### config.mk
export PLATFORM = ihp-sg13g2
export DESIGN_NAME = adc_scan_sequencer_flat
export DESIGN_NICKNAME = d
export VERILOG_FILES = /design/src/rtl/adc_pkg.sv /design/src/rtl/adc_scan_sequencer_if.sv /design/src/rtl/rr_arbiter.sv /design/src/rtl/adc_scan_sequencer.sv /design/src/flat_wrapper.sv
export SDC_FILE = /design/constraint.sdc
export NUM_CORES = 1
export LEC_CHECK = 0
export BUFFER_PORTS_ARGS = -buffer_cell sg13g2_buf_2
export CORE_AREA = 18 18 87 90
export CTS_CLUSTER_SIZE = 6
export DETAILED_ROUTE_END_ITERATION = 8
export DIE_AREA = 0 0 105 108
export GPL_TIMING_DRIVEN = 0
export PLACE_DENSITY = 0.93
export SYNTH_ARGS = -nofsm -noshare
export SYNTH_HDL_FRONTEND = slang
export SYNTH_HIERARCHICAL = 1
export SYNTH_SLANG_ARGS = --single-unit
### constraint.sdc
create_clock -name clk -period 2.8 [get_ports clk]
set_input_delay 0.14 -clock clk [delete_from_list [all_inputs] [get_ports clk]]
set_output_delay 0.14 -clock clk [all_outputs]
set_load 0.01 [all_outputs]
### src/rtl/adc_pkg.sv
// Shared types and default parameters for the ADC scan sequencer.
package adc_pkg;

  localparam int unsigned DefNumCh         = 4;
  localparam int unsigned DefWidth         = 3;
  localparam int unsigned DefSettleCycles  = 2;
  localparam int unsigned DefTimeoutCycles = 16;

  typedef enum logic [1:0] {
    StIdle,
    StSettle,
    StConvert,
    StDone
  } adc_seq_state_t;

endpackage

### src/rtl/adc_scan_sequencer_if.sv
// Channel request/ack, SAR control and result bus of the scan sequencer.
interface adc_scan_sequencer_if
  import adc_pkg::*;
#(
  parameter int unsigned NUM_CH = DefNumCh,
  parameter int unsigned WIDTH  = DefWidth
);
  localparam int unsigned SelW = (NUM_CH > 1) ? $clog2(NUM_CH) : 1;

  logic              seq_en;
  logic [NUM_CH-1:0] ch_req;
  logic [NUM_CH-1:0] ch_ack;
  logic [SelW-1:0]   ch_sel;
  logic              adc_en;
  logic              eoc_n;
  logic              load_reg;
  logic [WIDTH-1:0]  reg_wdata;
  logic              res_valid;
  logic [SelW-1:0]   res_ch;
  logic [WIDTH-1:0]  res_data;
  logic              res_err;
  logic              busy;

  modport master (
    input  seq_en, ch_req, eoc_n, load_reg, reg_wdata,
    output ch_ack, ch_sel, adc_en, res_valid, res_ch, res_data, res_err, busy
  );

  modport slave (
    output seq_en, ch_req, eoc_n, load_reg, reg_wdata,
    input  ch_ack, ch_sel, adc_en, res_valid, res_ch, res_data, res_err, busy
  );

endinterface

### src/rtl/rr_arbiter.sv
// Round-robin arbiter; the pointer holds the last granted channel.
module rr_arbiter #(
  parameter int unsigned NUM_CH = 4,
  localparam int unsigned IdxW  = (NUM_CH > 1) ? $clog2(NUM_CH) : 1
) (
  input  logic              clk,
  input  logic              rst,
  input  logic [NUM_CH-1:0] req_i,
  input  logic              gnt_en_i,
  output logic [NUM_CH-1:0] gnt_o,
  output logic [IdxW-1:0]   gnt_idx_o
);

  logic [IdxW-1:0] ptr_q, ptr_d;

  // Search starts one past the last grant so every requester is served in turn.
  always_comb begin
    int unsigned c;
    c         = 0;
    gnt_o     = '0;
    gnt_idx_o = '0;
    for (int unsigned i = 1; i <= NUM_CH; i++) begin
      c = (32'(ptr_q) + i) % NUM_CH;
      if (gnt_o == '0 && req_i[c[IdxW-1:0]]) begin
        gnt_o[c[IdxW-1:0]] = 1'b1;
        gnt_idx_o          = c[IdxW-1:0];
      end
    end
  end

  always_comb begin
    ptr_d = ptr_q;
    if (gnt_en_i && (gnt_o != '0)) begin
      ptr_d = gnt_idx_o;
    end
  end

  always_ff @(posedge clk) begin
    if (rst) begin
      ptr_q <= IdxW'(NUM_CH - 1);
    end else begin
      ptr_q <= ptr_d;
    end
  end

endmodule

### src/rtl/adc_scan_sequencer.sv
// Scans requesting channels through one shared SAR converter: settle, convert, report.
module adc_scan_sequencer
  import adc_pkg::*;
#(
  parameter int unsigned NUM_CH         = DefNumCh,
  parameter int unsigned WIDTH          = DefWidth,
  parameter int unsigned SETTLE_CYCLES  = DefSettleCycles,
  parameter int unsigned TIMEOUT_CYCLES = DefTimeoutCycles
) (
  input logic                  clk,
  input logic                  rst,
  adc_scan_sequencer_if.master bus_io
);

  localparam int unsigned SelW   = (NUM_CH > 1) ? $clog2(NUM_CH) : 1;
  localparam int unsigned CntMax = (TIMEOUT_CYCLES > SETTLE_CYCLES) ? TIMEOUT_CYCLES
                                                                    : SETTLE_CYCLES;
  localparam int unsigned CntW   = $clog2(CntMax + 1);

  adc_seq_state_t    state_q, state_d;
  logic [CntW-1:0]   cnt_q, cnt_d;
  logic [WIDTH-1:0]  buf_q, buf_d;
  logic [SelW-1:0]   ch_sel_q, ch_sel_d;
  logic [NUM_CH-1:0] ch_ack_q, ch_ack_d;
  logic              adc_en_q, adc_en_d;
  logic              res_valid_q, res_valid_d;
  logic [SelW-1:0]   res_ch_q, res_ch_d;
  logic [WIDTH-1:0]  res_data_q, res_data_d;
  logic              res_err_q, res_err_d;
  logic              busy_q, busy_d;

  logic [NUM_CH-1:0] gnt;
  logic [SelW-1:0]   gnt_idx;
  logic              gnt_en, grant, settle_last, conv_timeout;

  assign gnt_en       = (state_q == StIdle) && bus_io.seq_en;
  assign grant        = gnt_en && (gnt != '0);
  assign settle_last  = (cnt_q == CntW'(SETTLE_CYCLES - 1));
  assign conv_timeout = (cnt_q == CntW'(TIMEOUT_CYCLES - 1));

  rr_arbiter #(
    .NUM_CH(NUM_CH)
  ) u_arb (
    .clk      (clk),
    .rst      (rst),
    .req_i    (bus_io.ch_req),
    .gnt_en_i (gnt_en),
    .gnt_o    (gnt),
    .gnt_idx_o(gnt_idx)
  );

  always_comb begin
    state_d = state_q;
    cnt_d   = cnt_q;
    unique case (state_q)
      StIdle: begin
        if (grant) begin
          state_d = StSettle;
          cnt_d   = '0;
        end
      end
      StSettle: begin
        if (settle_last) begin
          state_d = StConvert;
          cnt_d   = '0;
        end else begin
          cnt_d = cnt_q + CntW'(1);
        end
      end
      StConvert: begin
        if (!bus_io.eoc_n || conv_timeout) begin
          state_d = StDone;
          cnt_d   = '0;
        end else begin
          cnt_d = cnt_q + CntW'(1);
        end
      end
      StDone:  state_d = StIdle;
      default: state_d = StIdle;
    endcase
  end

  // Outputs are computed one cycle ahead so every port comes straight from a flop.
  always_comb begin
    ch_sel_d    = ch_sel_q;
    buf_d       = buf_q;
    res_ch_d    = res_ch_q;
    res_data_d  = res_data_q;
    res_err_d   = res_err_q;
    res_valid_d = 1'b0;
    ch_ack_d    = '0;
    adc_en_d    = (state_d == StConvert);
    busy_d      = (state_d != StIdle);
    unique case (state_q)
      StIdle: begin
        if (grant) begin
          ch_sel_d = gnt_idx;
          buf_d    = '0;
        end
      end
      StConvert: begin
        if (bus_io.load_reg) begin
          buf_d = bus_io.reg_wdata;
        end
        if (state_d == StDone) begin
          res_valid_d = 1'b1;
          res_ch_d    = ch_sel_q;
          ch_ack_d    = NUM_CH'(1) << ch_sel_q;
          res_err_d   = bus_io.eoc_n;
          // A same-cycle load wins over the buffered value; a timeout reports zero.
          res_data_d  = bus_io.eoc_n ? '0 : (bus_io.load_reg ? bus_io.reg_wdata : buf_q);
        end
      end
      default: ;
    endcase
  end

  always_ff @(posedge clk) begin
    if (rst) begin
      state_q     <= StIdle;
      cnt_q       <= '0;
      buf_q       <= '0;
      ch_sel_q    <= '0;
      ch_ack_q    <= '0;
      adc_en_q    <= 1'b0;
      res_valid_q <= 1'b0;
      res_ch_q    <= '0;
      res_data_q  <= '0;
      res_err_q   <= 1'b0;
      busy_q      <= 1'b0;
    end else begin
      state_q     <= state_d;
      cnt_q       <= cnt_d;
      buf_q       <= buf_d;
      ch_sel_q    <= ch_sel_d;
      ch_ack_q    <= ch_ack_d;
      adc_en_q    <= adc_en_d;
      res_valid_q <= res_valid_d;
      res_ch_q    <= res_ch_d;
      res_data_q  <= res_data_d;
      res_err_q   <= res_err_d;
      busy_q      <= busy_d;
    end
  end

  assign bus_io.ch_sel    = ch_sel_q;
  assign bus_io.ch_ack    = ch_ack_q;
  assign bus_io.adc_en    = adc_en_q;
  assign bus_io.res_valid = res_valid_q;
  assign bus_io.res_ch    = res_ch_q;
  assign bus_io.res_data  = res_data_q;
  assign bus_io.res_err   = res_err_q;
  assign bus_io.busy      = busy_q;

endmodule

### src/flat_wrapper.sv
// flat-port wrapper written by rule: the top's interface ports become plain ports
module adc_scan_sequencer_flat import adc_pkg::*;
#(
  parameter int unsigned NUM_CH         = DefNumCh,
  parameter int unsigned WIDTH          = DefWidth,
  parameter int unsigned SETTLE_CYCLES  = DefSettleCycles,
  parameter int unsigned TIMEOUT_CYCLES = DefTimeoutCycles
)
  (clk, rst, bus_io_seq_en, bus_io_ch_req, bus_io_eoc_n, bus_io_load_reg, bus_io_reg_wdata, bus_io_ch_ack, bus_io_ch_sel, bus_io_adc_en, bus_io_res_valid, bus_io_res_ch, bus_io_res_data, bus_io_res_err, bus_io_busy);
  adc_scan_sequencer_if #(.NUM_CH(NUM_CH), .WIDTH(WIDTH)) bus_io_i ();
  input logic clk;
  input logic rst;
  input wire logic [$bits(bus_io_i.seq_en)-1:0] bus_io_seq_en;
  input wire logic [$bits(bus_io_i.ch_req)-1:0] bus_io_ch_req;
  input wire logic [$bits(bus_io_i.eoc_n)-1:0] bus_io_eoc_n;
  input wire logic [$bits(bus_io_i.load_reg)-1:0] bus_io_load_reg;
  input wire logic [$bits(bus_io_i.reg_wdata)-1:0] bus_io_reg_wdata;
  output wire logic [$bits(bus_io_i.ch_ack)-1:0] bus_io_ch_ack;
  output wire logic [$bits(bus_io_i.ch_sel)-1:0] bus_io_ch_sel;
  output wire logic [$bits(bus_io_i.adc_en)-1:0] bus_io_adc_en;
  output wire logic [$bits(bus_io_i.res_valid)-1:0] bus_io_res_valid;
  output wire logic [$bits(bus_io_i.res_ch)-1:0] bus_io_res_ch;
  output wire logic [$bits(bus_io_i.res_data)-1:0] bus_io_res_data;
  output wire logic [$bits(bus_io_i.res_err)-1:0] bus_io_res_err;
  output wire logic [$bits(bus_io_i.busy)-1:0] bus_io_busy;
  assign bus_io_i.seq_en = bus_io_seq_en;
  assign bus_io_i.ch_req = bus_io_ch_req;
  assign bus_io_i.eoc_n = bus_io_eoc_n;
  assign bus_io_i.load_reg = bus_io_load_reg;
  assign bus_io_i.reg_wdata = bus_io_reg_wdata;
  assign bus_io_ch_ack = bus_io_i.ch_ack;
  assign bus_io_ch_sel = bus_io_i.ch_sel;
  assign bus_io_adc_en = bus_io_i.adc_en;
  assign bus_io_res_valid = bus_io_i.res_valid;
  assign bus_io_res_ch = bus_io_i.res_ch;
  assign bus_io_res_data = bus_io_i.res_data;
  assign bus_io_res_err = bus_io_i.res_err;
  assign bus_io_busy = bus_io_i.busy;
  adc_scan_sequencer #(.NUM_CH(NUM_CH), .WIDTH(WIDTH), .SETTLE_CYCLES(SETTLE_CYCLES), .TIMEOUT_CYCLES(TIMEOUT_CYCLES)) u_core (.clk(clk), .rst(rst), .bus_io(bus_io_i));
endmodule
==> results of run 1 <==
[final timing paths]
kind | from | end | slack (ns) | cells past startpoint
worst max-delay path | u_core/u_arb/ptr_q[1] | u_core/buf_q[2] | 1.27 | 10
worst min register to register | u_core/bus_io.res_ch[0] | u_core/bus_io.res_ch[0] | 0.31 | 2
worst max register to register | u_core/u_arb/ptr_q[1] | u_core/buf_q[2] | 1.27 | 10
worst min-delay path | rst | u_core/u_arb/ptr_q[0] | 0.11 | 2
[per-stage QoR]
stage / area (um2) / utilization, % / total power [mW] / hold slack (ns) / setup WS (ns)
2_1_floorplan: 2980 / - / 0.632 / 0.249 / 1.60
3_3_place_gp: 3220 / 68.8 / 0.658 / 0.287 / 1.46
3_5_place_dp: 3260 / 69.8 / 0.663 / 0.293 / 1.34
4_1_cts: 3310 / 70.9 / 0.769 / 0.105 / 1.29
5_1_grt: 3310 / 70.9 / 0.799 / 0.0952 / 1.18
6_report: 3310 / 70.9 / 0.766 / 0.114 / 1.27
[worst max-delay path, stage by stage (launching register included)]
cell,delay (ns)
dfrbpq_1,0.23
buf_8,0.09
buf_1,0.14
nand2b_1,0.11
a21oi_1,0.08
nor2_1,0.06
or4_1,0.23
nand3_1,0.12
nor2b_2,0.17
nand2_1,0.08
a21oi_1,0.08
[metal layers]
metal / wire length [um] / track usage [%] / vias to the layer above / part of all wire, %
Metal5: 0 / 0 / - / 0
Metal4: 135 / 0 / 0 / 2.9
Metal3: 1890 / 8.88 / 38 / 41
Metal2: 2640 / 15.2 / 561 / 57
Metal1: - / - / 712 / -
[cell families after synthesis]
group / Yosys count / synth area share, %
flops: 27 / 47.3
mux: 7 / 4.54
other cells: 2 / 0.519
compound gates: 47 / 18.0
simple gates: 70 / 24.0
buf+inv: 18 / 5.64
[cells in the mapped netlist, types with 2 or more instances]
master / instances
nand2_1: 10
nor2b_2: 2
buf_8: 3
inv_1: 12
nand3_1: 4
a21oi_2: 6
or2_1: 4
a21oi_1: 17
nor2b_1: 5
nor4_2: 4
nand3b_1: 2
o21ai_1: 13
nor2_1: 19
nor3_1: 2
a221oi_1: 4
buf_1: 3
nand2b_1: 8
mux2_1: 7
dfrbpq_1: 27
tiehi: 2
nand2_2: 2
and2_1: 4
a21o_1: 6
[placed cells by master, fill, tap and decap left out]
cell,n
or2_1,4
dfrbpq_1,27
nor2b_2,2
nand2_1,10
nand3b_1,2
nor2b_1,5
and4_2,1
nor2_1,19
nand3_1,4
tiehi,27
nand2_2,2
nor3_1,2
a221oi_1,4
a22oi_1,1
inv_1,13
nor4_1,1
buf_1,9
buf_8,3
a21oi_1,17
a21oi_2,6
o21ai_1,13
buf_2,31
nand2b_2,1
a21o_1,6
and2_1,4
or4_1,1
mux2_1,7
nor4_2,4
nand2b_1,8
[power by group]
part	internal [mW]	switching, mW
Sequential	0.531	0.00907
Clock	0.0371	0.0754
Combinational	0.0536	0.0596
Total	0.622	0.144
[area by class of cell]
class                      instances  area, um2
sequential                        27       1320
buffer                             6       92.5
clock buffer                       5       45.4
tie                               27        196
inverter                          12       65.3
timing repair buffer              32        279
clock inverter                     1       5.44
multi-input combinational        124       1300
fill                             221       1360
[flip-flops by register name, summed over array words and instances (netlist names)]
signal and count:
u_core/buf_q 3, u_core/bus_io.res_valid 1, u_core/bus_io.ch_ack 4, u_core/bus_io.ch_sel 2
u_core/bus_io.res_err 1, u_core/u_arb/ptr_q 2, u_core/bus_io.res_ch 2, u_core/state_q 2
u_core/cnt_q 5, u_core/bus_io.adc_en 1, u_core/bus_io.res_data 3, u_core/bus_io.busy 1
==> flow_metrics.tcl, run 1 <==
set metrics [dict create \
    status "complete, no violations" \
    peakVddDrop_mv 1.15 \
    core-area_um2 4670 \
    worstSkewPairLatency_ns 0.20 \
    worstSetupPathType "register to register" \
    gp_congestion 0.436 \
    rows 18 \
    ys_seq_elements 27 \
    numPortBuffers 26 \
    grt_pass1_vias 1274 \
    ant_nets 0 \
    tightest_slew_ns 0.243 \
    yosysTopAreaCell "dfrbpq_1" \
    hp-class "input pin to register" \
    syn_area_um2 2800 \
    yosysSeqAreaShare_pct 47.3 \
    cp.required_ns 2.87 \
    rsz0062_at_grt "false" \
    finalSetupTns_ns 0 \
    skew_ns 0.0127 \
    vias 1311 \
    fp.dieW_um 105 \
    drt_wl_total_um 4670 \
    areaGrowthSynthToFinish_pct 18.3 \
    clkSinkCount 27 \
    root_buffer "buf_2" \
    cts_buffer_depth 2 \
    ctsHtreeMaxLevel 2 \
    ioPinCount 27 \
    powerDensity_nw_per_um2 232 \
    cts_buffers 5 \
    synth_flop_cell "dfrbpq_1" \
    antenna_found_initial 0 \
    die_area_um2 11300 \
    timing.fmax_mhz 655 \
    hold_violations 0 \
    drv.max_cap_violation_count 0 \
    drv_fanout 0 \
    maxSlewViolCount 0 \
    setup_viol 0 \
    cp_max_fo 8 \
    startpoint_type "register" \
    dieHeight_um 108 \
    synth_area_leaders "dfrbpq_1, a21oi_1, nor2_1" \
    cts_tree "built" \
    dp_hpwl_um 3820 \
    ctsResizeCount 0 \
    stdcell_count 234 \
    start_util_pct 59.9 \
    holdBufCountCts 0 \
    grt_usage_pct 5.85 \
    grt-ovfl-total 0 \
    ys_types 28 \
    worst_setup_path_end_kind "register" \
    clk_pin_slew_ns 0.08 \
    cts_setup_buffers 0 \
    tap_cells 0 \
    slew_headroom_pct 90.3 \
    drt_iter0_markers 122 \
    wl_per_cell_um 19.9 \
    first_pass_iters 4 \
    num_antenna_cells 0 \
    cellLeakagePower_nw 102 \
    syn_inst 171 \
    drive_gt1_share_pct 21.4 \
    finalCritPeriodShare_pct 54.5 \
    dp_cells 228 \
    arrival_ns 1.60 \
    grt_max_degree 9 \
    route.detailed.drc 0 \
    post-route-min-period_ns 1.53 \
    yosysWarnings 5 \
    yosysTopAreaCellShare_pct 47.3 \
    via_per_inst 5.60 \
    layout.nets 247 \
    synth.avg_cell_area_um2 16.4 \
    grt_pass1_wl_um 7520 \
]
No activity file was read; power rests on OpenSTA's default activity.
==> run 2, diff against run 1 <==
- CORE_AREA: 18 18 87 90 -> 18 18 83 102
- DIE_AREA: 0 0 105 108 -> 0 0 101 120
- PLACE_DENSITY: 0.93 -> 0.86
- clock period: 2.8 -> 1.5 ns (I/O delays scaled with it)
==> run 2 against run 1 <==
Effect of this change: non-clock buffer count increased by 3; first-iteration DRC count decreased by 29%; largest cell class unchanged; design area increased by 2.1%; wire length decreased by 1.6%; sequential cell count unchanged; sequential share of layout area decreased by 0.78 points; die area increased by 6.9%; clock power increased by 140%; count of clock-buffer cells in the layout unchanged; global-route usage decreased by 0.31 points.
==> flow_metrics.tcl, run 2 (same netlist as run 1, synthesis figures left out) <==
set metrics [dict create \
    grt_max_degree 9 \
    rows 21 \
    grt_usage_pct 5.54 \
    grt_pass1_wl_um 7440 \
    r2r-end "u_core/bus_io.ch_sel[1]" \
    cp_max_fo 8 \
    cts_buffer_depth 2 \
    cp.required_ns 1.57 \
    largest_reg_flops 5 \
    clkSinkCount 27 \
    cellLeakagePower_nw 120 \
    startpoint_type "register" \
    ant_nets 0 \
    finalCritPeriodShare_pct 92.0 \
    cts_buffers 5 \
    dp_hpwl_um 3530 \
    grt_pass1_vias 1233 \
    route.detailed.drc 0 \
    placed_area_um2 3260 \
    fin_area_um2 3380 \
    arrival_ns 1.45 \
    cts_tree "built" \
    drt_wl_total_um 4590 \
    p_total_mw 1.51 \
    drive_gt1_share_pct 23.2 \
    die_area_um2 12100 \
    wl_per_cell_um 19.4 \
    clk_pin_slew_ns 0.05 \
    worst_setup_path_end_kind "register" \
    regMostFlops "u_core/cnt_q" \
    core-area_um2 5110 \
    ioPinCount 27 \
    drv_fanout 0 \
    timing.fmax_mhz 725 \
    first_pass_iters 4 \
    worstSetupPathType "register to register" \
    maxSlewViolCount 0 \
    reg2regPathDepth 10 \
    vias 1260 \
    gp_congestion 0.476 \
    final_cell_mix "tiehi, buf_2, dfrbpq_1" \
    num_antenna_cells 0 \
    holdBufCountCts 0 \
    setup_viol 0 \
    via_per_inst 5.32 \
    post-route-min-period_ns 1.38 \
    skew_ns 0.00628 \
    grt-ovfl-total 0 \
    rsz0062_at_grt "false" \
    nFillCells 277 \
    reg2reg_from "u_core/u_arb/ptr_q[1]" \
    ctsHtreeMaxLevel 2 \
    finalSetupTns_ns 0 \
    layout.nets 250 \
    drt_iter0_markers 87 \
    status "complete, no violations" \
    numPortBuffers 26 \
    layout_commonest_cell "tiehi" \
    areaGrowthSynthToFinish_pct 20.8 \
    tap_cells 0 \
    powerDensity_nw_per_um2 446 \
    fp.dieW_um 101 \
    drv.max_cap_violation_count 0 \
    tightest_slew_ns 0.234 \
    slew_headroom_pct 90.7 \
    crit_start "u_core/u_arb/ptr_q[1]" \
    hold_slack_ns 0.0659 \
    start_util_pct 54.8 \
    regToRegSetupSlack_ns 0.12 \
    root_buffer "buf_4" \
    peakVddDrop_mv 5.47 \
    dieHeight_um 120 \
    crit_end "u_core/bus_io.ch_sel[1]" \
    worstSkewPairLatency_ns 0.20 \
    antenna_found_initial 0 \
    hp-class "input pin to register" \
    hold_violations 0 \
]
run 2: area by class of cell:
| class | instances | area (um2) | area share [%] |
|---|---|---|---|
| clock buffer | 5 | 72.6 | 2.15 |
| tie | 27 | 196 | 5.80 |
| timing repair buffer | 35 | 308 | 9.13 |
| clock inverter | 1 | 5.44 | 0.161 |
| multi-input combinational | 124 | 1320 | 38.9 |
| buffer | 6 | 92.5 | 2.74 |
| sequential | 27 | 1320 | 39.2 |
| inverter | 12 | 65.3 | 1.93 |
run 2: worst max-delay path, cell delays in order, from the launching register on:
cell,delay (ns)
dfrbpq_2,0.20
buf_8,0.07
buf_4,0.10
nand2b_1,0.09
a21oi_2,0.06
nor2_1,0.10
or4_1,0.14
nand3_1,0.17
buf_1,0.12
mux2_1,0.13
nor2b_1,0.08
run 2: how the worst min path moves through the flow:
stage	from	end	slack [ns]	depth (start not counted)
after floorplan	rst	u_core/u_arb/ptr_q[0]	0.18	1
after global placement	rst	u_core/u_arb/ptr_q[0]	0.26	2
after detailed placement	rst	u_core/u_arb/ptr_q[0]	0.27	2
after CTS	rst	u_core/u_arb/ptr_q[0]	0.06	2
after global routing	rst	u_core/u_arb/ptr_q[0]	0.05	2
final	rst	u_core/u_arb/ptr_q[0]	0.07	2
run 2: repair_timing:
action                                  CTS  global route
setup buffers                             0             3
gates resized for setup                   2             4
pin swaps                                 1             1
endpoints found under the setup margin    9            11
run 2: per-stage QoR:
| step | cells | worst slack, ns | utilization [%] |
|---|---|---|---|
| 5_1_grt | 237 | 0.0254 | 66.2 |
| 4_1_cts | 234 | 0.00683 | 65.4 |
| 3_5_place_dp | 228 | -0.0194 | 63.8 |
| 6_report | 237 | 0.120 | 66.2 |
| 3_3_place_gp | 222 | 0.156 | 63.0 |
| 2_1_floorplan | 196 | 0.303 | - |
run 2: metal layers:
metal / part of all wire (%) / up-vias / wire [um] / GRT usage, %
Metal4: 2.9 / 0 / 133 / 0
Metal1: - / 719 / - / -
Metal3: 39 / 27 / 1770 / 7.47
Metal5: 0 / - / 0 / 0
Metal2: 58 / 514 / 2680 / 16.1
run 2: report_power, final:
part	total [mW]	switching (mW)	internal, mW
logic	0.219	0.112	0.107
clock network	0.272	0.147	0.125
registers	1.02	0.0175	1.00
total	1.51	0.276	1.23
==> run 3, diff against run 2 <==
- REMOVE_ABC_BUFFERS: not set -> 1
==> run 3 against run 2 <==
Effect of this change: power is 2.3% lower; first-iteration DRC count is 22% lower; register-to-register slack better by 0.03 ns; via count is 0.40% lower; critical path depth is 3 lower; global-route usage is 0.23 points lower; maximum frequency is 2.0% higher; critical path type unchanged; largest cell class unchanged; highest routed layer unchanged.
==> flow_metrics.tcl, run 3 (same netlist as run 1, synthesis figures left out) <==
set metrics [dict create \
    status "complete, no violations" \
    max_stage_delay_ns 0.25 \
    layout.nets 245 \
    tightest_slew_ns 0.212 \
    clk_pin_slew_ns 0.05 \
    setup_viol 0 \
    regMostFlops "u_core/cnt_q" \
    skew_ns 0.00233 \
    cp_max_fo 8 \
    drt_wl_total_um 4300 \
    dieHeight_um 120 \
    arrival_ns 1.42 \
    start_util_pct 54.8 \
    net-switching-power_uw 261 \
    worst_setup_path_end_kind "register" \
    regToRegSetupSlack_ns 0.15 \
    antenna_found_initial 0 \
    tap_cells 0 \
    worstSetupPathType "register to register" \
    ioPinCount 27 \
    grt_pass1_wl_um 7180 \
    reg2reg_from "u_core/state_q[1]" \
    worstSkewPairLatency_ns 0.19 \
    dp_hpwl_um 3480 \
    maxUsedRoutingLayer "Metal4" \
    cts_tree "built" \
    drt_iter0_markers 68 \
    slew_headroom_pct 91.6 \
    rows 21 \
    vias 1255 \
    hold_violations 0 \
    cellLeakagePower_nw 128 \
    hp-class "input pin to register" \
    drv_fanout 0 \
    maxSlewViolCount 0 \
    clkSinkCount 27 \
    areaGrowthSynthToFinish_pct 17.1 \
    cts_buffer_depth 2 \
    whs_path_depth 4 \
    cts_buffers 5 \
    grt_max_degree 9 \
    rsz0062_at_grt "false" \
    r2r-end "u_core/bus_io.res_ch[1]" \
    stdcell_count 232 \
    wl_per_cell_um 18.5 \
    ctsHtreeMaxLevel 2 \
    die_area_um2 12100 \
    core-area_um2 5110 \
    drive_gt1_share_pct 20.7 \
    startpoint_type "register" \
    p_int_mw 1.21 \
    route.metal3.wl_um 1770 \
    largest_reg_flops 5 \
    finalSetupTns_ns 0 \
    power_frac_comb_pct 13.1 \
    p_total_mw 1.47 \
    holdPathEnd "u_core/bus_io.res_data[0]" \
    clockPowerShare_pct 17.9 \
    post-route-min-period_ns 1.35 \
    final_cell_mix "buf_2, dfrbpq_1, tiehi" \
    wl_metal4_um 134 \
    ant_nets 0 \
    peakVddDrop_mv 3.20 \
    worstPathCellList "buf_1 -> nor2b_2 -> nand2b_2 -> buf_1 -> buf_1 -> or2_1 -> a21oi_2" \
    reg2regPathDepth 7 \
    first_pass_iters 4 \
    numPortBuffers 26 \
    path_common_cell "buf_1" \
    powerDensity_nw_per_um2 450 \
    cts_setup_buffers 0 \
    grt_pass1_vias 1272 \
    finalCritPeriodShare_pct 90.2 \
    grt-ovfl-total 0 \
    dp_cells 226 \
    gp_congestion 0.475 \
    cp.required_ns 1.57 \
    cp_slowest_cell "nor2b_2" \
    num_antenna_cells 0 \
    p_sw_share_pct 17.7 \
    fp.dieW_um 101 \
    hold_slack_ns 0.140 \
    via_per_inst 5.41 \
    holdCritStartpoint "bus_io_eoc_n" \
    drt-metal2-wl_um 2390 \
    p_seq_share_pct 69.0 \
    root_buffer "buf_4" \
    drv.max_cap_violation_count 0 \
    timing.fmax_mhz 739 \
    grt_usage_pct 5.31 \
    route.detailed.drc 0 \
]
[run 3: how the worst max path moves through the flow]
stage | start | to | depth (start not counted)
finish | u_core/state_q[1] | u_core/bus_io.res_ch[1] | 7
global route | u_core/u_arb/ptr_q[1] | u_core/buf_q[0] | 9
CTS | u_core/u_arb/ptr_q[1] | u_core/buf_q[1] | 9
detailed placement | u_core/u_arb/ptr_q[1] | u_core/buf_q[1] | 9
global placement | u_core/u_arb/ptr_q[1] | u_core/cnt_q[0] | 8
floorplan | u_core/u_arb/ptr_q[1] | u_core/cnt_q[4] | 8
[run 3: cell type report]
type | instances | area [um2]
flip-flops and latches | 27 | 1320
multi-input cells | 124 | 1300
clock inverters | 1 | 5.44
fillers | 270 | 1830
tie cells | 27 | 196
repair buffers | 36 | 310
inverters | 12 | 65.3
clock buffers | 5 | 72.6
[run 3: metal layers]
metal / track usage (%) / vias up
Metal1: - / 703
Metal5: 0 / -
Metal3: 7.70 / 30
Metal4: 0 / 0
Metal2: 14.6 / 522
[run 3: power by group through the flow]
| stage | sequential [mW] | combinational, mW | clock (mW) |
|---|---|---|---|
| floorplan | 1.04 | 0.123 | 0 |
| global placement | 1.04 | 0.170 | 0 |
| detailed placement | 1.03 | 0.191 | 0 |
| CTS | 1.02 | 0.192 | 0.273 |
| global route | 1.02 | 0.219 | 0.298 |
| finish | 1.02 | 0.194 | 0.263 |
[run 3: repair_timing]
item                       in CTS  in global routing
setup endpoints to repair       0                  4
hold buffers                    0                  0
resized for setup               0                  1
[run 3: critical path: cells and delay by family, from the launching register on]
kind	cells	cell delay, ns
buffers and inverters	3	0.50
AOI/OAI and AO/OA	1	0.06
DFF	1	0.19
and+or+nand+nor	3	0.48
[run 3: per-stage QoR]
| step | instance area, um2 | utilization, % | worst slack, ns |
|---|---|---|---|
| after floorplan | 2890 | - | 0.309 |
| after global placement | 3120 | 61.2 | 0.159 |
| after detailed placement | 3200 | 62.6 | 0.110 |
| after CTS | 3270 | 64.1 | 0.0869 |
| after global routing | 3270 | 64.1 | 0.0304 |
| final | 3270 | 64.1 | 0.147 |
